[config.mk]
export PLATFORM = asap7
export DESIGN_NAME = cra_pipe
export DESIGN_NICKNAME = d
export VERILOG_FILES = /design/src/rtl/cra_pkg.sv /design/src/rtl/cra_chunk.sv /design/src/rtl/cra_pipe.sv
export SDC_FILE = /design/constraint.sdc
export NUM_CORES = 1
export LEC_CHECK = 0
export ABC_CLOCK_PERIOD_IN_PS = 935
export BUFFER_PORTS_ARGS = -buffer_cell BUFx2_ASAP7_75t_R
export CORE_MARGIN = 0.5
export CORE_UTILIZATION = 60
export CORNER = TC
export CTS_CLUSTER_DIAMETER = 40
export DETAILED_ROUTE_END_ITERATION = 6
export HOLD_SLACK_MARGIN = 2.0
export PLACE_DENSITY = 0.89
export RECOVER_POWER = 100
export SYNTH_ARGS = -nofsm -noshare
export SYNTH_HDL_FRONTEND = slang
export SYNTH_SLANG_ARGS = --single-unit
export TNS_END_PERCENT = 50
[constraint.sdc]
# times in ps, capacitances in fF
create_clock -name clk -period 935 [get_ports clk]
set_input_delay 46.75 -clock clk [delete_from_list [all_inputs] [get_ports clk]]
set_output_delay 46.75 -clock clk [all_outputs]
set_load 10 [all_outputs]
[src/rtl/cra_pkg.sv]
// cra_pkg: shared constants and elaboration checks for the pipelined carry-ripple adder
package cra_pkg;
  localparam logic SUB_OP = 1'b1;
  // A width splits cleanly only when every stage gets an equal, non-empty chunk.
  function automatic bit chunk_ok(input int n, input int stages);
    return stages >= 1 && stages <= n && (n % stages) == 0;
  endfunction
endpackage

[src/rtl/cra_chunk.sv]
// cra_chunk: combinational W-bit ripple-carry adder built from full-adder bits
module cra_chunk #(
  parameter int W = 8
) (
  input  logic         cin,
  input  logic [W-1:0] a,
  input  logic [W-1:0] b,
  output logic [W-1:0] s,
  output logic         cout
);
  logic c;
  // Ripple the carry through one full adder per bit.
  always_comb begin
    c = cin;
    s = '0;
    for (int i = 0; i < W; i++) begin
      s[i] = a[i] ^ b[i] ^ c;
      c = (a[i] & b[i]) | (c & (a[i] ^ b[i]));
    end
    cout = c;
  end
endmodule

[src/rtl/cra_pipe.sv]
// cra_pipe: pipelined carry-ripple adder/subtractor, one chunk per stage, valid/ready flow control
module cra_pipe
  import cra_pkg::*;
#(
  parameter int N      = 32,
  parameter int STAGES = 4
) (
  input  logic         clk,
  input  logic         rst_n,
  input  logic         in_valid,
  output logic         in_ready,
  input  logic [N-1:0] a,
  input  logic [N-1:0] b,
  input  logic         cin,
  input  logic         sub,
  output logic         out_valid,
  input  logic         out_ready,
  output logic [N-1:0] s,
  output logic         cout,
  output logic         ovf
);
  localparam int W = N / STAGES;

  if (!chunk_ok(N, STAGES)) begin : g_bad
    $error("cra_pipe: N must be a positive multiple of STAGES");
  end

  logic [STAGES-1:0] v, c, rdy, uv, uc, co;
  logic [N-1:0]      sr [STAGES];
  logic [N-1:0]      ar [STAGES];
  logic [N-1:0]      br [STAGES];
  logic [N-1:0]      us [STAGES];
  logic [N-1:0]      ua [STAGES];
  logic [N-1:0]      ub [STAGES];
  logic [N-1:0]      ns [STAGES];
  logic [W-1:0]      cs [STAGES];
  logic              full;

  // Upstream view of every stage: stage 0 sees the (conditioned) inputs, others their predecessor.
  always_comb begin
    uv[0] = in_valid;
    uc[0] = sub == SUB_OP ? ~cin : cin;
    ua[0] = a;
    ub[0] = sub == SUB_OP ? ~b : b;
    us[0] = '0;
    for (int k = 1; k < STAGES; k++) begin
      uv[k] = v[k-1];
      uc[k] = c[k-1];
      ua[k] = ar[k-1];
      ub[k] = br[k-1];
      us[k] = sr[k-1];
    end
  end

  for (genvar k = 0; k < STAGES; k++) begin : g_st
    cra_chunk #(.W(W)) u_chunk (
      .cin  (uc[k]),
      .a    (ua[k][k*W +: W]),
      .b    (ub[k][k*W +: W]),
      .s    (cs[k]),
      .cout (co[k])
    );
  end

  // Each stage passes the lower sum chunks along and fills in its own chunk.
  always_comb begin
    for (int k = 0; k < STAGES; k++) begin
      ns[k] = us[k];
      ns[k][k*W +: W] = cs[k];
    end
  end

  // A stage can load unless it and every stage downstream is full and the consumer stalls.
  always_comb begin
    full = 1'b1;
    rdy  = '0;
    for (int k = STAGES - 1; k >= 0; k--) begin
      full   = full && v[k];
      rdy[k] = out_ready || !full;
    end
  end

  // Stage registers: load from upstream when ready (collapsing bubbles), otherwise hold.
  always_ff @(posedge clk or negedge rst_n) begin
    if (!rst_n) begin
      v <= '0;
      c <= '0;
      for (int k = 0; k < STAGES; k++) begin
        sr[k] <= '0;
        ar[k] <= '0;
        br[k] <= '0;
      end
    end else begin
      for (int k = 0; k < STAGES; k++) begin
        if (rdy[k]) begin
          v[k]  <= uv[k];
          c[k]  <= co[k];
          sr[k] <= ns[k];
          ar[k] <= ua[k];
          br[k] <= ub[k];
        end
      end
    end
  end

  assign in_ready  = rdy[0];
  assign out_valid = v[STAGES-1];
  assign s         = sr[STAGES-1];
  assign cout      = c[STAGES-1];
  assign ovf       = (ar[STAGES-1][N-1] == br[STAGES-1][N-1]) && (sr[STAGES-1][N-1] != ar[STAGES-1][N-1]);
endmodule

[asap7_excerpts/config.mk]
# Excerpt of asap7/config.mk
# A value set with ?= is a default, which the design's own settings replace.
export DONT_USE_CELLS          = *x1p*_ASAP7* *xp*_ASAP7*
export DONT_USE_CELLS          += SDF* ICG*
export PLACE_DENSITY ?= 0.60
export MIN_ROUTING_LAYER       ?= M2
export MIN_CLK_ROUTING_LAYER   ?= M4
export MAX_ROUTING_LAYER       ?= M7
[asap7_excerpts/tech.lef]
# Excerpt of asap7/lef/asap7_tech_1x_201209.lef
LAYER M2
  TYPE ROUTING ;
  DIRECTION HORIZONTAL ;
  WIDTH 0.018 ;
  PITCH 0.045 0.036 ;
END M2
LAYER M3
  TYPE ROUTING ;
  DIRECTION VERTICAL ;
  PITCH 0.036 ;
  WIDTH 0.018 ;
END M3
LAYER M4
  TYPE ROUTING ;
  DIRECTION HORIZONTAL ;
  PITCH 0.048 ;
  WIDTH 0.024 ;
END M4
LAYER M5
  TYPE ROUTING ;
  DIRECTION VERTICAL ;
  PITCH 0.048 ;
  WIDTH 0.024 ;
END M5
LAYER M6
  TYPE ROUTING ;
  DIRECTION HORIZONTAL ;
  PITCH 0.064 ;
  WIDTH 0.032 ;
END M6
LAYER M7
  TYPE ROUTING ;
  DIRECTION VERTICAL ;
  PITCH 0.064 ;
  WIDTH 0.032 ;
  TYPE ROUTING ;
  DIRECTION VERTICAL ;
END M7
# Excerpt of asap7/lef/asap7sc7p5t_28_R_1x_220121a.lef
SITE asap7sc7p5t
  CLASS CORE ;
  SIZE 0.054 BY 0.270 ;
END asap7sc7p5t
[asap7_excerpts/setRC.tcl]
# Excerpt of asap7/setRC.tcl
# Resistance in kohm and capacitance in fF, per um of wire. Final timing uses extracted values instead.
set_layer_rc -layer M2 -resistance 4.62311E-02 -capacitance 1.84542E-01
set_layer_rc -layer M3 -resistance 3.63251E-02 -capacitance 1.53955E-01
set_layer_rc -layer M4 -resistance 2.03083E-02 -capacitance 1.89434E-01
set_layer_rc -layer M5 -resistance 1.93005E-02 -capacitance 1.71593E-01
set_layer_rc -layer M6 -resistance 1.18619E-02 -capacitance 1.76146E-01
set_layer_rc -layer M7 -resistance 1.25311E-02 -capacitance 1.47030E-01
set_wire_rc -signal -resistance 3.23151E-02 -capacitance 1.73323E-01
set_wire_rc -clock -resistance 5.13971E-02 -capacitance 1.44549E-01
[asap7_excerpts/cells.lib]
/* An excerpt, not the whole library; the values are those that the flow read. It holds, for a
   selection of cell families, the type with the most instances after synthesis of the first run. It
   also covers part of the worst setup path after synthesis of the first run. Some of that path's
   arcs have their delay table, with only the index points near the path's slews and loads. Where
   several tables fit an arc's edges, the slowest sets its delay; tables that set no delay on this
   path are left out. Further tables are examples, with their first few index points only. Units and
   nominal conditions, the same in each file, are given once. Other cells, attributes and tables are
   omitted. */
/* asap7/lib/NLDM/asap7sc7p5t_AO_RVT_TT_nldm_211120.lib.gz */
library (asap7sc7p5t_AO_RVT_TT_nldm_211120) {
  delay_model : table_lookup;
  capacitive_load_unit (1,ff);
  leakage_power_unit : "1pW";
  time_unit : "1ps";
  voltage_unit : "1V";
  input_threshold_pct_fall : 50;
  input_threshold_pct_rise : 50;
  nom_temperature : 25;
  nom_voltage : 0.7;
  output_threshold_pct_fall : 50;
  output_threshold_pct_rise : 50;
  slew_lower_threshold_pct_fall : 10;
  slew_lower_threshold_pct_rise : 10;
  slew_upper_threshold_pct_fall : 90;
  slew_upper_threshold_pct_rise : 90;
  operating_conditions (PVT_0P7V_25C) {
    process : 1;
    temperature : 25;
    voltage : 0.7;
  }
  lu_table_template (delay_template_7x7_x1) {
    variable_1 : input_net_transition;
    variable_2 : total_output_net_capacitance;
  }
  cell (AO21x1_ASAP7_75t_R) {
    area : 0.08748;
    pin (Y) {
      direction : output;
      function : "(A1 * A2) + (B)";
      timing () {
        related_pin : "A1";
        timing_sense : positive_unate;
        timing_type : combinational;
        cell_rise (delay_template_7x7_x1) {
          index_1 ("10, 20, 40");
          index_2 ("0.72, 1.44");
          values ( \
            "17.9467, 21.2481", \
            "20.0007, 23.3056", \
            "23.2077, 26.5691" \
          );
        }
      }
    }
    pin (A1) {
      direction : input;
      capacitance : 0.556025;
    }
    pin (A2) {
      direction : input;
      capacitance : 0.57002;
    }
    pin (B) {
      direction : input;
      capacitance : 0.570737;
    }
  }
}
/* asap7/lib/NLDM/asap7sc7p5t_INVBUF_RVT_TT_nldm_220122.lib.gz */
library (asap7sc7p5t_INVBUF_RVT_TT_nldm_211120) {
  lu_table_template (delay_template_7x7_x1) {
    variable_1 : input_net_transition;
    variable_2 : total_output_net_capacitance;
  }
  cell (INVx1_ASAP7_75t_R) {
    area : 0.04374;
    leakage_power () {
      value : 51.1588;
    }
    pin (Y) {
      direction : output;
      function : "!A";
      timing () {
        related_pin : "A";
        timing_sense : negative_unate;
        timing_type : combinational;
        cell_fall (delay_template_7x7_x1) {
          index_1 ("20, 40, 80");
          index_2 ("0.72, 1.44, 2.88");
          values ( \
            "10.1061, 13.3743, 18.4017", \
            "13.269, 17.8226, 24.5832", \
            "17.3575, 23.7179, 33.1966" \
          );
        }
      }
    }
    pin (A) {
      direction : input;
      capacitance : 0.619928;
    }
  }
}
/* asap7/lib/NLDM/asap7sc7p5t_SEQ_RVT_TT_nldm_220123.lib */
library (asap7sc7p5t_SEQ_RVT_TT_nldm_220123) {
  power_lut_template (passive_power_template_7x1) {
    variable_1 : input_transition_time;
  }
  cell (DFFASRHQNx1_ASAP7_75t_R) {
    area : 0.37908;
    leakage_power () {
      value : 288.555;
    }
    pin (QN) {
      direction : output;
      function : "IQN";
    }
    pin (CLK) {
      direction : input;
      capacitance : 0.462899;
      internal_power () {
        when : "(!D * !RESETN * !SETN * !QN)";
        rise_power (passive_power_template_7x1) {
          index_1 ("5, 10");
          values ( \
            "0.267014, 0.264108" \
          );
        }
      }
    }
    pin (D) {
      direction : input;
      capacitance : 0.561679;
    }
    pin (RESETN) {
      direction : input;
      capacitance : 0.73979;
    }
    pin (SETN) {
      direction : input;
      capacitance : 1.07945;
    }
    ff (IQN,IQNN) {
      clear : "!SETN";
      clocked_on : "CLK";
      next_state : "!D";
      preset : "!RESETN";
    }
  }
}
/* asap7/lib/NLDM/asap7sc7p5t_SIMPLE_RVT_TT_nldm_211120.lib.gz */
library (asap7sc7p5t_SIMPLE_RVT_TT_nldm_211120) {
  lu_table_template (delay_template_7x7_x1) {
    variable_1 : input_net_transition;
    variable_2 : total_output_net_capacitance;
  }
  power_lut_template (power_template_7x7_x1) {
    variable_1 : input_transition_time;
    variable_2 : total_output_net_capacitance;
  }
  cell (FAx1_ASAP7_75t_R) {
    area : 0.20412;
    pin (CON) {
      direction : output;
      function : "(!A * !B) + (!A * !CI) + (!B * !CI)";
    }
    pin (SN) {
      direction : output;
      function : "(A * B * !CI) + (A * !B * CI) + (!A * B * CI) + (!A * !B * !CI)";
      timing () {
        related_pin : "CI";
        timing_sense : positive_unate;
        timing_type : combinational;
        when : "(A * !B)";
        cell_rise (delay_template_7x7_x1) {
          index_1 ("20, 40, 80");
          index_2 ("0.72, 1.44");
          values ( \
            "38.7299, 51.8091", \
            "44.0567, 57.8318", \
            "52.5308, 67.8266" \
          );
        }
      }
    }
    pin (A) {
      direction : input;
      capacitance : 1.82696;
    }
    pin (B) {
      direction : input;
      capacitance : 1.99671;
    }
    pin (CI) {
      direction : input;
      capacitance : 1.49446;
    }
  }
  cell (NAND2x1_ASAP7_75t_R) {
    area : 0.08748;
    leakage_power () {
      value : 91.2355;
    }
    pin (Y) {
      direction : output;
      function : "(!A) + (!B)";
      internal_power () {
        related_pin : "B";
        rise_power (power_template_7x7_x1) {
          index_1 ("5, 10, 20");
          index_2 ("0.72, 1.44");
          values ( \
            "0.193895, 0.201608", \
            "0.186267, 0.19231", \
            "0.178721, 0.183319" \
          );
        }
      }
    }
    pin (A) {
      direction : input;
      capacitance : 0.990183;
    }
    pin (B) {
      direction : input;
      capacitance : 0.990331;
    }
  }
  cell (XOR2x2_ASAP7_75t_R) {
    area : 0.16038;
    pin (Y) {
      direction : output;
      function : "(A * !B) + (!A * B)";
      timing () {
        related_pin : "A";
        timing_sense : positive_unate;
        timing_type : combinational;
        when : "!B";
        cell_fall (delay_template_7x7_x1) {
          index_1 ("20, 40");
          index_2 ("1.44, 2.88");
          values ( \
            "30.7629, 34.3756", \
            "37.2892, 40.904" \
          );
        }
      }
    }
    pin (A) {
      direction : input;
      capacitance : 0.920837;
    }
    pin (B) {
      direction : input;
      capacitance : 0.972031;
    }
  }
}
The excerpt's cells in the synthesized netlist of the first run
Instances and area: DFFASRHQNx1 (count 186, area of all instances 70.509 um2); INVx1 (count 113, area of all instances 4.943 um2); NAND2x1 (count 72, area of all instances 6.299 um2); AO21x1 (count 51, area of all instances 4.461 um2); FAx1 (count 32, area of all instances 6.532 um2); XOR2x2 (count 32, area of all instances 5.132 um2); types not in the excerpt (16) (count 300, area of all instances 28.796 um2); all cells (count 786, area of all instances 126.671 um2).

Cell delays on the worst setup path before layout of the first run
OpenSTA, ideal clock, no wires.

Path type: input -> register. Input arrival: 46.8 ps.

Arc by arc: BUFx2 (arc A to Y, edge in and out fall to fall, slew at the input 0.0 ps, load capacitance 4.37 fF, cell delay 22.5 ps, output arrival 69.3 ps); BUFx2 (arc A to Y, edge in and out fall to fall, slew at the input 19.1 ps, load capacitance 9.26 fF, cell delay 37.6 ps, output arrival 106.9 ps); XOR2x2 (arc A to Y, edge in and out fall to fall, slew at the input 35.1 ps, load capacitance 2.00 fF, cell delay 37.1 ps, output arrival 144.0 ps); FAx1 (arc B to CON, edge in and out fall to rise, slew at the input 14.1 ps, load capacitance 0.62 fF, cell delay 22.5 ps, output arrival 166.5 ps); INVx1 (arc A to Y, edge in and out rise to fall, slew at the input 33.1 ps, load capacitance 2.00 fF, cell delay 18.7 ps, output arrival 185.2 ps); FAx1 (arc B to CON, edge in and out fall to rise, slew at the input 21.0 ps, load capacitance 0.62 fF, cell delay 24.7 ps, output arrival 209.8 ps); INVx1 (arc A to Y, edge in and out rise to fall, slew at the input 33.3 ps, load capacitance 1.49 fF, cell delay 16.6 ps, output arrival 226.4 ps); FAx1 (arc CI to CON, edge in and out fall to rise, slew at the input 18.1 ps, load capacitance 0.62 fF, cell delay 21.7 ps, output arrival 248.1 ps); INVx1 (arc A to Y, edge in and out rise to fall, slew at the input 34.0 ps, load capacitance 1.49 fF, cell delay 16.7 ps, output arrival 264.8 ps); FAx1 (arc CI to CON, edge in and out fall to rise, slew at the input 18.3 ps, load capacitance 0.62 fF, cell delay 21.7 ps, output arrival 286.6 ps); INVx1 (arc A to Y, edge in and out rise to fall, slew at the input 34.0 ps, load capacitance 1.49 fF, cell delay 16.7 ps, output arrival 303.3 ps); FAx1 (arc CI to CON, edge in and out fall to rise, slew at the input 18.3 ps, load capacitance 0.62 fF, cell delay 21.7 ps, output arrival 325.0 ps); INVx1 (arc A to Y, edge in and out rise to fall, slew at the input 34.0 ps, load capacitance 1.49 fF, cell delay 16.7 ps, output arrival 341.8 ps); FAx1 (arc CI to CON, edge in and out fall to rise, slew at the input 18.3 ps, load capacitance 0.62 fF, cell delay 21.7 ps, output arrival 363.5 ps); INVx1 (arc A to Y, edge in and out rise to fall, slew at the input 34.0 ps, load capacitance 1.49 fF, cell delay 16.7 ps, output arrival 380.2 ps); FAx1 (arc CI to CON, edge in and out fall to rise, slew at the input 18.3 ps, load capacitance 1.49 fF, cell delay 28.9 ps, output arrival 409.1 ps); FAx1 (arc CI to SN, edge in and out rise to rise, slew at the input 46.5 ps, load capacitance 0.56 fF, cell delay 42.2 ps, output arrival 451.3 ps); AO21x1 (arc A1 to Y, edge in and out rise to rise, slew at the input 34.3 ps, load capacitance 0.56 fF, cell delay 21.6 ps, output arrival 472.9 ps).

Arrival: 472.9 ps. Required time: 915.8 ps. Setup slack: 442.9 ps.

==> impl_metrics.csv, run 1 <==
group,metric,value,unit
status,status,"finished with violations",
status,violations,"capacitance limit, slew limit",
timing,setup_viol,0,
worst_setup_path,critPathTopFamily,"buffers and inverters",
finish,area_growth,20.50,%
worst_hold_path,hold_end,"br[114]",
worst_setup_path,slowest_delay,141,ps
worst_setup_path,worst_setup_path_start_kind,"flip-flop",
timing,setup-tns-final,0,ps
timing,setup_slack,222.9,ps
synth,synth_cell_types,22,
drt,firstDrtPassIters,4,
finish,multi_input_area,47.84,um^2
worst_hold_path,holdPathStages,3,
drt,wl_per_cell,1.610,um
finish,final_cells,1242,
floorplanning,ios,106,
floorplanning,die_width,15.53,um
placement,io_buffers,105,
global_routing,grt_max_degree,111,
worst_setup_path,slowest_stage,"NOR2x1",
worst_setup_path,crit_path_end_kind,"primary output",
floorplanning,start_util,61.17,%
worst_setup_path,required,888,ps
job,drv_cap,1,
cts,cts_setup_buffers,0,
placement,placedInstanceArea,142.9,um^2
synth,yosys_register_bits,186,
global_routing,grt_pass1_wl,3345,um
finish,drive_gt1_share,33.80,%
cts,numCtsBuffers,17,
worst_setup_path,crit_fanout,68,
worst_setup_path,r2r_start,"v[3]",
placement,gp_congestion,0.5405,
cts,cts.repair.resized,0,
cts,clk_latency,86,ps
worst_setup_path,critPathKind,"flip-flop to primary output",
synth,synth_area,126.7,um^2
cts,clk_pin_slew,18,ps
timing,drv_slew,189,
synth,yosysSeqAreaShare,55.66,%
worst_setup_path,r2r_slack,233,ps
timing,rsz0062_at_grt,"false",
floorplanning,dieHeight,15.53,um
cts,cts_sinks,186,
synth,syn_area_per_cell,0.1612,um^2
pwr,vdd_drop_max,0.002140,V
floorplanning,design.die.area,241.2,um^2
floorplanning,core_area,207.1,um^2
drt,via_per_inst,6.202,
worst_setup_path,cp.buffers_inverters,3,
finish,fin_util,73.70,%
placement,dp_slack,388.4,ps
global_routing,grt_overflow,0,
worst_hold_path,worstHoldStart,"b[18]",
worst_hold_path,hold_class,"input port to flip-flop",
drt,drc,0,
placement,place_hpwl,1376,um
timing,skew,5.698,ps
drt,ant_nets,0,
finish,regArea,70.51,um^2
cts,htreeDepth,4,
floorplanning,row_count,53,
worst_setup_path,cp_cell_sequence,"OR4x2 > BUFx2 > NOR2x1 > INVx3 > BUFx2",
timing,slew_headroom,-80.36,%
synth,yosys_warnings,1,
timing,max_freq,1.404,GHz
worst_setup_path,crit_top_cell,"BUFx2",
worst_setup_path,cp.arrival,665,ps
pwr,leakage,91.63,nW
finish,fin_area,152.6,um^2
drt,drt_iter0_markers,184,
worst_setup_path,path_depth,5,
synth,synth_cells,786,
cts,cts_root_buffer,"BUFx4",
drt,wl,1999,um
finish,fill_cells,914,
finish,n_antenna_cell,0,
pwr,total_power,869.4,uW
placement,dp.cells,1146,
synth,synth_largest_area_cell,"DFFASRHQNx1",
synth,yosys-top-cells-area,"DFFASRHQNx1 56%, AOI21x1 5.8%, OA21x2 5.6%",
timing,hold_slack,6.294,ps
worst_setup_path,reg2reg_depth,7,
timing,fin_crit,712.1,ps
synth,synth_top_area_share,55.66,%
global_routing,grt_usage,10.58,%
drt,vias,7703,
timing,tightest_slew,577.1,ps
timing,finalHoldViolations,0,
cts,cts_tree,"done",
worst_setup_path,worstReg2RegEnd,"ar[120]",
pwr,power_density,5696,nW/um^2
finish,fin_nets,1225,
timing,finalCritPeriodShare,76.16,%
global_routing,first_global_vias,6932,
cts,cts.path.max_buffers,2,
## power by group
part | switching [mW] | internal [mW]
clock | 0.0845 | 0.104
combinational | 0.194 | 0.129
sequential | 0.0425 | 0.315
## cells in the mapped netlist
cell,instances
DFFASRHQNx1,186
INVx1,113
NAND2x1,72
AND2x2,71
OA21x2,69
AOI21x1,63
AO21x1,51
NOR2x1,45
BUFx2,34
FAx1,32
XOR2x2,32
BUFx3,7
OR2x2,2
AND3x1,1
BUFx4f,1
INVx3,1
NOR2x2,1
NOR3x1,1
OR3x1,1
OR4x2,1
TIEHIx1,1
XNOR2x2,1
## cell type report
cell class              count  area share (%)
repair buffers            175           8.358
well taps                 106           2.025
flip-flops and latches    186           46.19
tie cells                 186           5.330
clock inverters             7          0.4203
inverters                 114           3.286
clock buffers              25           3.047
multi-input cells         443           31.34
## how the worst max path moves through the flow
| stage | from | endpoint | slack (ps) |
|---|---|---|---|
| after floorplan | sub | ns[71] | 443 |
| after global placement | sub | ns[71] | 399 |
| after detailed placement | sub | ns[71] | 388 |
| after CTS | v[3] | in_ready | 348 |
| after global routing | v[3] | in_ready | 203 |
| final | v[3] | in_ready | 223 |
## placed cells by master, fill, tap and decap left out, drive strengths merged
master / count
BUF: 200
DFFASRHQN: 186
TIEHI: 186
INV: 121
NAND2: 72
AND2: 71
OA21: 69
AOI21: 63
AO21: 51
NOR2: 46
XOR2: 32
FA: 32
OR2: 2
AND3: 1
OR4: 1
XNOR2: 1
OR3: 1
NOR3: 1
## kinds of logic after synthesis
group	share of synthesized area, %
simple gates	13.59
xor+xnor	4.178
other cells	0.03453
buf+inv	6.492
flops	55.66
fa+ha+maj	5.157
compound gates	14.88
## registers in the layout, indices dropped and copies added (netlist names)
register  count
br           49
c             4
v             4
ar           49
ns           48
s            32
## per-layer routing
metal / GRT usage [%] / vias to the layer above / wire length [um]
M5: 2.803 / 0 / 49
M2: 28.00 / 4211 / 727
M4: 2.460 / 66 / 238
M7: 0 / - / 0
M1: - / 2828 / -
M3: 19.74 / 598 / 983
M6: 0 / 0 / 0
## tightest hold or removal path: stages
cell and delay [ps]:
BUFx2 15, XOR2x2 25, AO21x1 19
## repair_timing
item / in CTS / in global routing
endpoints found under the setup margin: 0 / 0
endpoints found under the hold margin: 59 / 14
hold buffers: 51 / 13
No activity file was read; power rests on OpenSTA's default activity.
==> run 2, diff against run 1 <==
- ABC_AREA: default -> 1
- ABC_CLOCK_PERIOD_IN_PS: 935 -> 600
- CORE_UTILIZATION: 60 -> 54
- PLACE_DENSITY: 0.89 -> 0.85
- clock period: 935 -> 600 ps (I/O delays scaled with it)
==> impl_metrics.csv, run 2 <==
group,metric,value,unit
status,status,"finished with violations",
status,violations,"slew limit",
synth,synth_top_area_share,53.71,%
placement,dp.cells,1196,
cts,clk_latency,86,ps
drt,drc,0,
finish,fill_cells,1082,
drt,wl,2155,um
synth,yosys_register_bits,186,
worst_setup_path,r2r_start,"v[3]",
drt,vias,8329,
cts,cts_tree,"done",
worst_setup_path,cp.arrival,586,ps
drt,firstDrtPassIters,4,
timing,rsz0062_at_grt,"false",
synth,synth_cells,835,
floorplanning,core_area,238.5,um^2
synth,synth_common_cells,"186 x DFFASRHQNx1, 156 x INVx1, 128 x OAI21x1, 107 x NOR2x1, 73 x AO21x1",
floorplanning,die_width,16.59,um
finish,final_cell_mix,"252 x BUFx2, 186 x DFFASRHQNx1, 186 x TIEHIx1",
cts,cts.path.max_buffers,2,
finish,area_growth,24.23,%
cts,postCtsHoldBufs,138,
synth,synth_cell_types,20,
worst_setup_path,crit_path_start,"v[3]",
global_routing,grt_pass1_wl,3676,um
synth,syn_area_per_cell,0.1572,um^2
cts,htreeDepth,4,
drt,ant_nets,0,
placement,placedInstanceArea,147.4,um^2
worst_setup_path,critPathKind,"flip-flop to flip-flop",
pwr,power_density,8348,nW/um^2
floorplanning,ios,106,
floorplanning,dieHeight,16.59,um
timing,skew,6.323,ps
timing,fin_crit,527.8,ps
cts,cts_sinks,186,
synth,yosysMostFrequentCell,"DFFASRHQNx1",
drt,m4_length,196,um
floorplanning,row_count,57,
worst_setup_path,worst_setup_path_start_kind,"flip-flop",
finish,drive_gt1_share,26.11,%
synth,yosys_warnings,1,
timing,drv_slew,370,
cts,numCtsBuffers,17,
floorplanning,start_util,55.04,%
job,drv_cap,0,
synth,synth_ff_type,"DFFASRHQNx1",
drt,via_per_inst,6.080,
timing,max_freq,1.895,GHz
finish,fin_nets,1345,
timing,finalHoldViolations,0,
placement,gp_congestion,0.5514,
timing,tightest_slew,494.0,ps
synth,yosys-top-cells-area,"DFFASRHQNx1 54%, OAI21x1 11%, NOR2x1 7.1%",
placement,place_hpwl,1421,um
cts,cts_root_buffer,"BUFx4",
finish,n_antenna_cell,0,
cts,clk_pin_slew,18,ps
worst_setup_path,crit_fanout,156,
pwr,vdd_drop_max,0.003342,V
drt,m2_length,785,um
finish,final_cells,1370,
synth,yosysSeqAreaShare,53.71,%
worst_setup_path,crit_path_end_kind,"flip-flop",
timing,setup_viol,0,
placement,io_buffers,105,
synth,synth_area,131.3,um^2
finish,final_common_cell,"BUFx2",
finish,fin_area,163.1,um^2
drt,wl_per_cell,1.573,um
timing,slew_headroom,-54.37,%
floorplanning,design.die.area,275.3,um^2
global_routing,grt_overflow,0,
drt,drt_iter0_markers,285,
pwr,leakage,93.60,nW
worst_hold_path,worstHoldStart,"a[1]",
timing,finalCritPeriodShare,87.97,%
drt,wl_m3,1116,um
synth,async_flop_share,100.0,%
global_routing,first_global_vias,7760,
worst_setup_path,required,658,ps
cts,cts_setup_buffers,0,
global_routing,grt_max_degree,157,
timing,setup-tns-final,0,ps
worst_hold_path,hold_class,"input port to flip-flop",
synth,synth_largest_area_cell,"DFFASRHQNx1",
global_routing,grt_usage,10.02,%
[run 2: changes by cell type in the layout (fill, tap and decap cells not counted), moves of 2 or more]
| cell | before | now |
|---|---|---|
| BUFx8 | 3 | 0 |
| AND2x2 | 71 | 1 |
| NAND2x1 | 72 | 14 |
| BUFx2 | 177 | 252 |
| NOR2x1 | 46 | 108 |
| AO21x1 | 51 | 73 |
| INVx1 | 113 | 156 |
| OR2x2 | 2 | 0 |
| OA21x2 | 69 | 6 |
| OAI21x1 | 0 | 128 |
| INVx4 | 5 | 3 |
| AOI21x1 | 63 | 44 |
[run 2: path summary, 6_finish.rpt]
check,endpoint,slack (ps),cells after the start
worst max register to register,ns[46],72,5
worst min register to register,ns[32],55,1
worst min-delay path,ns[65],7,6
max in group asynchronous,s[28],401,5
min in group asynchronous,ns[71],86,5
worst max-delay path,ns[46],72,5
[run 2: area by class of cell]
class / count / area (um^2) / share of cell area [%]
inverters: 157 / 6.882 / 4.220
repair buffers: 254 / 18.76 / 11.51
clock buffers: 22 / 4.126 / 2.530
well taps: 114 / 3.324 / 2.038
multi-input cells: 441 / 49.95 / 30.63
tie cells: 186 / 8.136 / 4.988
clock inverters: 10 / 1.400 / 0.8582
flip-flops and latches: 186 / 70.51 / 43.23
[run 2: cells by family (layout without fill, tap and decap cells)]
group,count (synthesis),count (layout),synth area share (%)
compound gates,251,251,20.61
xor+xnor,33,33,4.032
fa+ha+maj,32,32,4.976
buf+inv,207,443,8.163
flops,186,186,53.71
other cells,1,186,0.03332
simple gates,125,125,8.474
[run 2: critical path, cell delays in order, from the launching register on]
cell,delay (ps)
DFFASRHQNx1,70
NOR2x1,94
NAND3x1,45
BUFx10,47
NOR2x1,63
AOI21x1,24
[run 2: per-layer routing]
layer	track usage, %	part of all wire (%)	vias up
M1	-	-	3127
M2	25.10	36	4598
M3	19.94	52	519
M4	2.211	9.1	85
M5	2.331	2.6	0
M6	0	0	0
M7	0	0	-
[run 2: per-stage QoR]
step / utilization [%] / total power, mW / hold slack (ps) / setup WS, ps
after global placement: 61.80 / 1.049 / 47.01 / 108.9
after CTS: 68.38 / 1.360 / 3.121 / 124.1
final: 68.38 / 1.362 / 6.785 / 72.19
after floorplan: - / 0.9747 / 8.837 / 94.18
after global routing: 68.38 / 1.402 / 2.296 / 97.82
after detailed placement: 61.80 / 1.058 / 47.41 / 94.87
[run 2: where the power goes]
part           total [mW]  internal [mW]  switching [mW]  leakage (nW)
clock network       0.288          0.150           0.138          7.28
logic               0.532          0.193           0.339          53.2
registers           0.542          0.480          0.0620          33.1
total                1.36          0.823           0.539          93.6
==> run 3, diff against run 2 <==
- ABC_CLOCK_PERIOD_IN_PS: 600 -> 660
- CORE_UTILIZATION: 54 -> 60
- PLACE_DENSITY: 0.85 -> 0.89
- clock period: 600 -> 660 ps (I/O delays scaled with it)
==> impl_metrics.csv, run 3 (synthesis gave the netlist of run 2 again) <==
group,metric,value,unit
status,status,"finished with violations",
status,violations,"slew limit",
worst_hold_path,hold_class,"input port to flip-flop",
finish,fin_area,161.6,um^2
worst_setup_path,critPathKind,"flip-flop to flip-flop",
cts,htreeDepth,4,
placement,gp_congestion,0.5800,
global_routing,grt_overflow,0,
worst_setup_path,worstReg2RegEnd,"ar[94]",
global_routing,grt_usage,10.84,%
pwr,total_power,1.224,mW
pwr,power_density,7575,nW/um^2
worst_setup_path,reg2reg_depth,5,
timing,drv_slew,384,
finish,final_common_cell,"BUFx2",
finish,multi_input_area,49.95,um^2
finish,drive_gt1_share,25.70,%
finish,final_cell_mix,"244 x BUFx2, 186 x DFFASRHQNx1, 186 x TIEHIx1",
timing,max_freq,1.869,GHz
timing,setup-tns-final,0,ps
drt,m4_length,224,um
global_routing,gr-usage-m4,2.340,%
worst_setup_path,cp.arrival,592,ps
timing,tightest_slew,472.3,ps
cts,numCtsBuffers,17,
worst_setup_path,worst_setup_path_start_kind,"flip-flop",
drt,drc,0,
timing,slew_headroom,-47.60,%
worst_hold_path,worstHoldStart,"b[22]",
finish,n_antenna_cell,0,
cts,cts.path.max_buffers,2,
cts,cts_setup_buffers,0,
worst_hold_path,holdPathStages,5,
finish,regArea,70.51,um^2
cts,clk_latency,86,ps
finish,area_growth,23.12,%
global_routing,grt_pass1_wl,3540,um
worst_setup_path,required,717,ps
worst_setup_path,r2r_start,"v[3]",
timing,fin_crit,535.1,ps
drt,wl,2093,um
global_routing,grt_max_degree,106,
drt,vias,8275,
pwr,leakage,92.53,nW
global_routing,grt.busiest_layer,"M2",
floorplanning,dieHeight,15.79,um
drt,ant_nets,0,
job,drv_cap,0,
global_routing,first_global_vias,7670,
drt,m2_length,729,um
global_routing,grt_use_m3,21.94,%
placement,placedInstanceArea,147.5,um^2
floorplanning,die_width,15.79,um
worst_setup_path,r2r_slack,125,ps
drt,drt_iter0_markers,316,
worst_setup_path,crit_path_end_kind,"flip-flop",
cts,cts_tree,"done",
timing,skew,6.463,ps
drt,firstDrtPassIters,3,
worst_hold_path,hold_end,"br[118]",
placement,io_buffers,105,
timing,finalCritPeriodShare,81.08,%
drt,wl_per_cell,1.542,um
drt,wl_m3,1091,um
timing,rsz0062_at_grt,"false",
worst_setup_path,crit_fanout,68,
floorplanning,ios,106,
timing,hold_slack,4.417,ps
floorplanning,core_area,214.9,um^2
drt,via_per_inst,6.098,
pwr,vdd_drop_max,0.003188,V
cts,cts_root_buffer,"BUFx4",
placement,place_hpwl,1404,um
finish,fill_cells,910,
cts,clk_pin_slew,20,ps
floorplanning,row_count,54,
global_routing,use_m2,27.10,%
floorplanning,start_util,61.08,%
cts,postCtsHoldBufs,123,
timing,setup_viol,0,
floorplanning,design.die.area,249.4,um^2
finish,fin_nets,1338,
timing,finalHoldViolations,0,
cts,cts_sinks,186,
run 3: cell types whose count changed in the layout (fill, tap and decap cells not counted):
| cell | delta |
|---|---|
| BUFx3 | +2 |
| INVx4 | +1 |
| BUFx6f | -1 |
| BUFx2 | -8 |
| CKINVDCx5p33 | -1 |
| INVx5 | +1 |
| INVx6 | +1 |
| BUFx8 | +1 |
| CKINVDCx6p67 | -1 |
| INVx3 | +1 |
| BUFx10 | -3 |
run 3: worst max path at each step:
stage	from	end	slack [ps]
4_1_cts	br[80]	ns[23]	186
3_5_place_dp	sub	ns[71]	151
5_1_grt	v[3]	ns[37]	112
2_1_floorplan	sub	ns[71]	151
3_3_place_gp	sub	ns[71]	161
6_report	v[3]	ar[94]	125
run 3: cell type report:
cell class	instances	share of cell area (%)
Tie cell	186	5.033
Clock buffer	20	2.363
Timing Repair Buffer	247	11.19
Multi-Input combinational cell	441	30.90
Tap cell	108	1.948
Sequential cell	186	43.62
Inverter	157	4.258
Clock inverter	12	0.6855
run 3: routing by layer:
metal  part of all wire [%]  up-vias
M7                        0        -
M4                       11       72
M2                       35     4554
M6                        0        0
M3                       52      535
M1                        -     3114
M5                      2.3        0
run 3: stage by stage:
| step | util, % | worst slack [ps] | cells |
|---|---|---|---|
| floorplan | - | 151.2 | 1020 |
| finish | 75.20 | 124.9 | 1357 |
| detailed placement | 68.62 | 151.3 | 1193 |
| global route | 75.20 | 112.3 | 1357 |
| global placement | 68.62 | 161.1 | 1193 |
| CTS | 75.13 | 186.4 | 1348 |
run 3: worst max-delay path, cell delays in order (launching register included):
cell,delay (ps)
DFFASRHQNx1,71
NOR2x1,50
NAND3x1,97
BUFx2,169
NOR2x1,49
AOI21x1,23
run 3: report_power, final:
group          switching, mW  internal, mW  total [mW]
Clock                  0.125         0.128       0.253
Sequential            0.0570         0.436       0.493
Combinational          0.306         0.172       0.478
Total                  0.488         0.736        1.22
